### config.mk
export PLATFORM = ihp-sg13g2
export DESIGN_NAME = xlr8_text_renderer
export DESIGN_NICKNAME = d
export VERILOG_FILES = /design/src/rtl/xlr8_text_pkg.sv /design/src/rtl/xlr8_font_rom.sv /design/src/rtl/xlr8_text_renderer.sv
export SDC_FILE = /design/constraint.sdc
export NUM_CORES = 1
export LEC_CHECK = 0
export BUFFER_PORTS_ARGS = -buffer_cell sg13g2_buf_2
export CORE_MARGIN = 24
export CORE_UTILIZATION = 40
export CTS_CLUSTER_DIAMETER = 40
export CTS_CLUSTER_SIZE = 5
export DETAILED_ROUTE_END_ITERATION = 16
export PLACE_DENSITY_LB_ADDON = 0.15
export RECOVER_POWER = 100
export SLEW_MARGIN = 10
export SYNTH_ARGS = -nofsm -noshare
export SYNTH_HDL_FRONTEND = slang
export SYNTH_SLANG_ARGS = --single-unit
### constraint.sdc
create_clock -name clk_pixel -period 1.3 [get_ports clk_pixel]
set_input_delay 0.325 -clock clk_pixel [delete_from_list [all_inputs] [get_ports clk_pixel]]
set_output_delay 0.325 -clock clk_pixel [all_outputs]
set_load 0.03 [all_outputs]
### src/rtl/xlr8_text_pkg.sv
// ============================================================================
// Module      : xlr8_text_pkg
// Description : Shared constants, attribute layout and CGA palette for the
//               text-mode renderer.
// Revision    : 1.0 - initial release
// ============================================================================
`default_nettype none

package xlr8_text_pkg;

    localparam int CHAR_W = 8;
    localparam int CHAR_H = 16;
    localparam int LAT    = 5;

    typedef struct packed {
        logic       blink;
        logic [2:0] bg;
        logic [3:0] fg;
    } attr_t;

    // Entry 15 first so that CGA_PALETTE[i] selects palette index i.
    localparam logic [15:0][23:0] CGA_PALETTE = {
        24'hFFFFFF, 24'hFFFF55, 24'hFF55FF, 24'hFF5555,
        24'h55FFFF, 24'h55FF55, 24'h5555FF, 24'h555555,
        24'hAAAAAA, 24'hAA5500, 24'hAA00AA, 24'hAA0000,
        24'h00AAAA, 24'h00AA00, 24'h0000AA, 24'h000000
    };

endpackage

`default_nettype wire

### src/rtl/xlr8_font_rom.sv
// ============================================================================
// Module      : xlr8_font_rom
// Description : 4096x8 glyph ROM addressed by {char, line}, 1-cycle read.
// Revision    : 1.0 - initial release
// ============================================================================
`default_nettype none

module xlr8_font_rom (
    input  logic        clk_pixel,
    input  logic        rstn,
    input  logic [11:0] i_addr,
    output logic [7:0]  o_data
);

    // Glyph table; code points not listed render as blank cells.
    function automatic logic [7:0] glyph_row(input logic [11:0] a);
        logic [7:0] ch;
        logic [3:0] ln;
        ch = a[11:4];
        ln = a[3:0];
        glyph_row = 8'h00;
        case (ch)
            8'h01: glyph_row = 8'h81;
            8'hDB: glyph_row = 8'hFF;
            8'h41: begin
                case (ln)
                    4'd2:                      glyph_row = 8'h10;
                    4'd3:                      glyph_row = 8'h38;
                    4'd4:                      glyph_row = 8'h6C;
                    4'd5, 4'd6:                glyph_row = 8'hC6;
                    4'd7:                      glyph_row = 8'hFE;
                    4'd8, 4'd9, 4'd10, 4'd11:  glyph_row = 8'hC6;
                    default:                   glyph_row = 8'h00;
                endcase
            end
            default: glyph_row = 8'h00;
        endcase
    endfunction

    always_ff @(posedge clk_pixel or negedge rstn) begin
        if (!rstn) begin
            o_data <= 8'h00;
        end else begin
            o_data <= glyph_row(i_addr);
        end
    end

endmodule

`default_nettype wire

### src/rtl/xlr8_text_renderer.sv
// ============================================================================
// Module      : xlr8_text_renderer
// Description : Fetches char/attr bytes per 8-pixel cell and serialises glyph
//               rows into RGB with blink and hardware cursor (latency 5).
// Revision    : 1.0 - initial release
// ============================================================================
`default_nettype none

module xlr8_text_renderer
    import xlr8_text_pkg::*;
#(
    parameter int COLS       = 80,
    parameter int ROWS       = 30,
    parameter int BLINK_LOG2 = 5
) (
    input  logic        clk_pixel,
    input  logic        rstn,
    input  logic [9:0]  cx,
    input  logic [9:0]  cy,
    input  logic        de,
    input  logic        vsync_pulse,
    input  logic        cursor_en,
    input  logic [12:0] cursor_addr,
    output logic [12:0] ram_address,
    output logic        ram_char_re,
    output logic        ram_attr_re,
    input  logic [7:0]  ram_char_data,
    input  logic [7:0]  ram_attr_data,
    output logic [23:0] rgb,
    output logic        de_out
);

    localparam int          C_LINE_W = $clog2(CHAR_H);
    localparam logic [5:0]  C_ROWS   = 6'(ROWS);
    localparam logic [12:0] C_CELLS  = 13'(COLS * ROWS);

    logic                  w_cell_start;
    logic [12:0]           w_row;
    logic [12:0]           w_col;
    logic [12:0]           w_addr;
    logic [7:0]            w_glyph;

    logic                  r_v1, r_v2, r_v3, r_v4;
    logic [C_LINE_W-1:0]   r_line1, r_line2, r_line3;
    logic [12:0]           r_idx2, r_idx3;
    logic [7:0]            r_char3;
    attr_t                 r_attr3, r_attr4;
    logic                  r_hit4;

    logic [CHAR_W-1:0]     r_shift;
    logic [2:0]            r_left;
    logic [3:0]            r_fg, r_bg;
    logic                  r_cur;
    logic [LAT-1:0]        r_de;
    logic [BLINK_LOG2-1:0] r_frame;

    assign w_cell_start = de && (cx[2:0] == 3'd0) && (cy[9:4] < C_ROWS);
    assign w_row        = {7'd0, cy[9:4]};
    assign w_col        = {6'd0, cx[9:3]};

    generate
        if (COLS == 80) begin : g_addr_80
            assign w_addr = (w_row << 6) + (w_row << 4) + w_col;
        end else begin : g_addr_mul
            assign w_addr = (w_row * 13'(COLS)) + w_col;
        end
    endgenerate

    xlr8_font_rom u_font_rom (
        .clk_pixel (clk_pixel),
        .rstn      (rstn),
        .i_addr    ({r_char3, r_line3}),
        .o_data    (w_glyph)
    );

    // Fetch pipeline S1..S4: address issue, RAM capture, font address, glyph.
    always_ff @(posedge clk_pixel or negedge rstn) begin
        if (!rstn) begin
            ram_address <= 13'd0;
            ram_char_re <= 1'b0;
            ram_attr_re <= 1'b0;
            r_v1        <= 1'b0;
            r_v2        <= 1'b0;
            r_v3        <= 1'b0;
            r_v4        <= 1'b0;
            r_line1     <= '0;
            r_line2     <= '0;
            r_line3     <= '0;
            r_idx2      <= 13'd0;
            r_idx3      <= 13'd0;
            r_char3     <= 8'd0;
            r_attr3     <= '0;
            r_attr4     <= '0;
            r_hit4      <= 1'b0;
        end else begin
            ram_char_re <= w_cell_start;
            ram_attr_re <= w_cell_start;
            if (w_cell_start) begin
                ram_address <= w_addr;
            end
            r_v1    <= w_cell_start;
            r_line1 <= cy[C_LINE_W-1:0];
            r_v2    <= r_v1;
            r_line2 <= r_line1;
            r_idx2  <= ram_address;
            r_v3    <= r_v2;
            r_line3 <= r_line2;
            r_idx3  <= r_idx2;
            r_char3 <= ram_char_data;
            r_attr3 <= attr_t'(ram_attr_data);
            r_v4    <= r_v3;
            r_attr4 <= r_attr3;
            r_hit4  <= cursor_en && (r_idx3 == cursor_addr) && (cursor_addr < C_CELLS)
                       && (r_line3 >= C_LINE_W'(CHAR_H - 2));
        end
    end

    logic       w_load;
    logic       w_blink;
    logic [3:0] w_new_fg, w_new_bg;
    logic       w_new_cur;
    logic       w_bit, w_cur, w_active;
    logic [3:0] w_fg, w_bg, w_pix_idx;

    assign w_load    = r_v4;
    assign w_blink   = r_frame[BLINK_LOG2-1];
    assign w_new_bg  = {1'b0, r_attr4.bg};
    assign w_new_fg  = (r_attr4.blink && w_blink) ? w_new_bg : r_attr4.fg;
    assign w_new_cur = r_hit4 && !w_blink;
    assign w_bit     = w_load ? w_glyph[CHAR_W-1] : r_shift[CHAR_W-1];
    assign w_cur     = w_load ? w_new_cur : r_cur;
    assign w_fg      = w_load ? w_new_fg  : r_fg;
    assign w_bg      = w_load ? w_new_bg  : r_bg;
    assign w_active  = w_load || (r_left != 3'd0);
    assign w_pix_idx = (w_bit || w_cur) ? w_fg : w_bg;

    // A fresh glyph load always wins over whatever is left in the shifter.
    always_ff @(posedge clk_pixel or negedge rstn) begin
        if (!rstn) begin
            r_shift <= '0;
            r_left  <= 3'd0;
            r_fg    <= 4'd0;
            r_bg    <= 4'd0;
            r_cur   <= 1'b0;
            rgb     <= 24'd0;
        end else begin
            if (w_load) begin
                r_shift <= w_glyph << 1;
                r_left  <= 3'd7;
                r_fg    <= w_new_fg;
                r_bg    <= w_new_bg;
                r_cur   <= w_new_cur;
            end else begin
                r_shift <= r_shift << 1;
                if (r_left != 3'd0) begin
                    r_left <= r_left - 3'd1;
                end
            end
            rgb <= (r_de[LAT-2] && w_active) ? CGA_PALETTE[w_pix_idx] : 24'd0;
        end
    end

    always_ff @(posedge clk_pixel or negedge rstn) begin
        if (!rstn) begin
            r_de    <= '0;
            r_frame <= '0;
        end else begin
            r_de <= {r_de[LAT-2:0], de};
            if (vsync_pulse) begin
                r_frame <= r_frame + BLINK_LOG2'(1);
            end
        end
    end

    assign de_out = r_de[LAT-1];

endmodule

`default_nettype wire

==> metrics.md <==
| Metric | Value |
|---|---|
| TritonCTS Buffers | `49` |
| Clk_skew | `0.00547 ns` |
| Top cells by area, synth | `dfrbpq_1 (70%), mux2_1 (4.7%), xnor2_1 (3.1%)` |
| Post-Syn Nets | `between 400 and 500` |
| Post-synthesis cell count | `around 360` |
| Hold crit path type | `input pin to flip-flop` |
| Placer Congestion | `roughly 0.52` |
| Count of cell types in the netlist | `28` |
| RSZ-0062 raised after global routing | `false` |
| Total Wirelength | `13900 um` |
| Final net count | `approximately 580` |
| Status | `finished with violations` |
| Crit-path max FO | `5` |
| Leak | `a little under 700 nW` |
| CP arrival | `1.36 ns` |
| Post-route DRC | `0` |
| Max VDD drop | `~4.6 mV` |
| CTS H-tree lvls | `5` |
| First-pass GRT wire length | `around 22000 um` |
| Final ANT Viol Nets | `0` |
| Number of max-cap violations | `0` |
| Bufs and invs on worst path | `1` |
| Final setup violation count | `0` |
| Area Overhead vs Synth | `27.4%` |
| Dominant cell type by area after synthesis | `dfrbpq_1` |
| Final slew viol count | `0` |
| Core area | `about 20000 um2` |
| Tapcell Cnt | `0` |
| Critical path class | `flip-flop to flip-flop` |
| Slowest CP cell | `dfrbpq_1` |
| Crit-path cells | `nand2_1, nor3_1, nand4_1, nor4_2, buf_1, nand3_1, a21oi_1` |
| Worst skew pair latency | `~0.36 ns` |
| Hold depth | `1` |
| Synthesis warning total | `1` |
| Vias in the first global route | `3246` |
| Port bufs | `93` |
| Post-cts hold buffer count | `0` |
| Vias per cell | `5.56` |
| Main flop type after synthesis | `dfrbpq_1` |
| Root Driver | `buf_8` |
| Initial core utilization | `0.417` |
| Pins over their fanout limit | `1` |
| TNS Setup | `0 ns` |
| Global-route usage over all layers | `0.0529` |
| Top post-synthesis cells by count | `dfrbpq_1 (120), o21ai_1 (27), mux2_1 (22)` |
| CTS tree | `built` |
| Initial DRC count | `between 150 and 200` |
| Vias | `approximately 2.9k` |
| Die height | `just under 200 um` |
| Antenna diode instance count | `0` |
| Peak Freq | `884 MHz` |
| Die Wd | `about 190 um` |
| Most numerous cell in the Yosys netlist | `dfrbpq_1` |
| Gr ovfl total | `0` |
| Post-CTS Repair Setup Buffers | `0` |
| Crit path largest cell delay | `roughly 0.22 ns` |
| Share of cells above drive strength 1 | `0.189` |
| Pre-Repair DR Iteration Count | `4` |
| Yosys reg bits | `120` |
| Rel. slew slack | `0.889` |
| Sequential share of the synthesized area | `0.695` |
| Syn Std Cell Area | `~8500 um2` |
| Synth top area share | `0.695` |
| Cell depth of the worst flop-to-flop path | `7` |
| Failing checks | `max-fanout violations` |
| Top delay family on crit path | `simple AND/OR/NAND/NOR gates` |
| CP Depth | `7` |
| Power, Total | `approximately 11 mW` |
| Largest net degree at the start of global routing | `17` |
| Sink Count | `120` |
| Startpoint types | `flip-flop` |
| Worst Path Required | `between 1.5 and 2 ns` |
| FP Rows | `37` |
| Period utilisation layout | `0.870` |
| Hold Fails Final Rpt | `0` |
| Worst Tran Pin Value | `between 0.2 and 0.3 ns` |
| Syn_area_per_cell | `around 23 um2` |
| Initial antenna violation count | `0` |
| CTS resizes | `0` |
| Critical Path End Type | `flip-flop` |
| PD cells | `about 1100 nW/um2` |
| Fin crit period | `1.13 ns` |
| Post-DP HPWL | `approximately 10000 um` |
| IO Count | `94` |
| CTS clk-pin slew, worst paths | `~0.03 ns` |
| Per-cell routed wire length | `about 26 um` |
| CTS max path bufs | `3` |
| Die area | `between 30000 and 40000 um2` |
[per-layer routing]
metal | up-vias | global-route usage | wire (um)
Metal5 | - | 0 | 0
Metal4 | 0 | 0.000120 | 82
Metal3 | 21 | 0.0762 | 5540
Metal2 | 1295 | 0.143 | 8280
Metal1 | 1632 | - | -
[logic make-up after synthesis]
group,after synthesis,synth area share
multiplexers,22,0.0472
XOR/XNOR,29,0.0498
AO/OA/AOI/OAI,50,0.0579
buffers and inverters,45,0.0515
flip-flops,120,0.695
AND/OR/NAND/NOR,96,0.0985
[final cells by class]
cell class | instances | area, um2
Inverter | 14 | 76.2
Timing Repair Buffer | 142 | 1120
Sequential cell | 120 | 5880
Clock buffer | 49 | 1500
Multi-Input combinational cell | 197 | 2150
Clock inverter | 8 | 43.5
Fill cell | 1107 | 9500
[state kept, by name, summed over array words and instances (netlist names), 6 cells and up]
signal	count
r_shift	7
r_idx3	13
r_char3	8
r_idx2	13
ram_address	13
r_attr3	8
u_font_rom.o_data	6
r_attr4	8
[per-stage QoR]
step | setup slack, ns | hold WS (ns) | area [um2] | utilization | cells
after floorplan | 0.0719 | 0.184 | 8460 | - | 362
after global routing | 0.0546 | 0.0222 | 10800 | 0.532 | 530
after global placement | -0.0167 | 0.184 | 9360 | 0.462 | 473
after CTS | 0.106 | 0.0333 | 10900 | 0.538 | 530
after detailed placement | -0.0559 | 0.184 | 9360 | 0.462 | 473
final | 0.169 | 0.0527 | 10800 | 0.532 | 530
[cells in the final DEF (no fill, tap or decap), drive strengths merged, types with 10 or more instances in the layout]
cell type    n
nand3       10
buf        191
nor2        17
dfrbpq     120
a21oi       16
xor2        11
xnor2       18
inv         22
mux2        22
nand2       20
o21ai       27
[power by group]
part / internal (mW) / switching [mW] / total [mW]
Clock: 3.65 / 1.37 / 5.03
Combinational: 0.309 / 0.397 / 0.706
Sequential: 5.60 / 0.144 / 5.75
Total: 9.57 / 1.91 / 11.5
[worst paths after layout]
check,startpoint,to,slack [ns]
hold / removal,ram_char_data[6],r_char3[6],0.05
setup reg to reg,r_line3[1],r_hit4,0.17
setup / recovery,r_line3[1],r_hit4,0.17
hold reg to reg,r_idx2[2],r_idx3[2],0.19
min in group asynchronous,rstn,r_idx2[12],0.28
max in group asynchronous,rstn,r_v3,0.51
(Power assumes the default switching activity.)
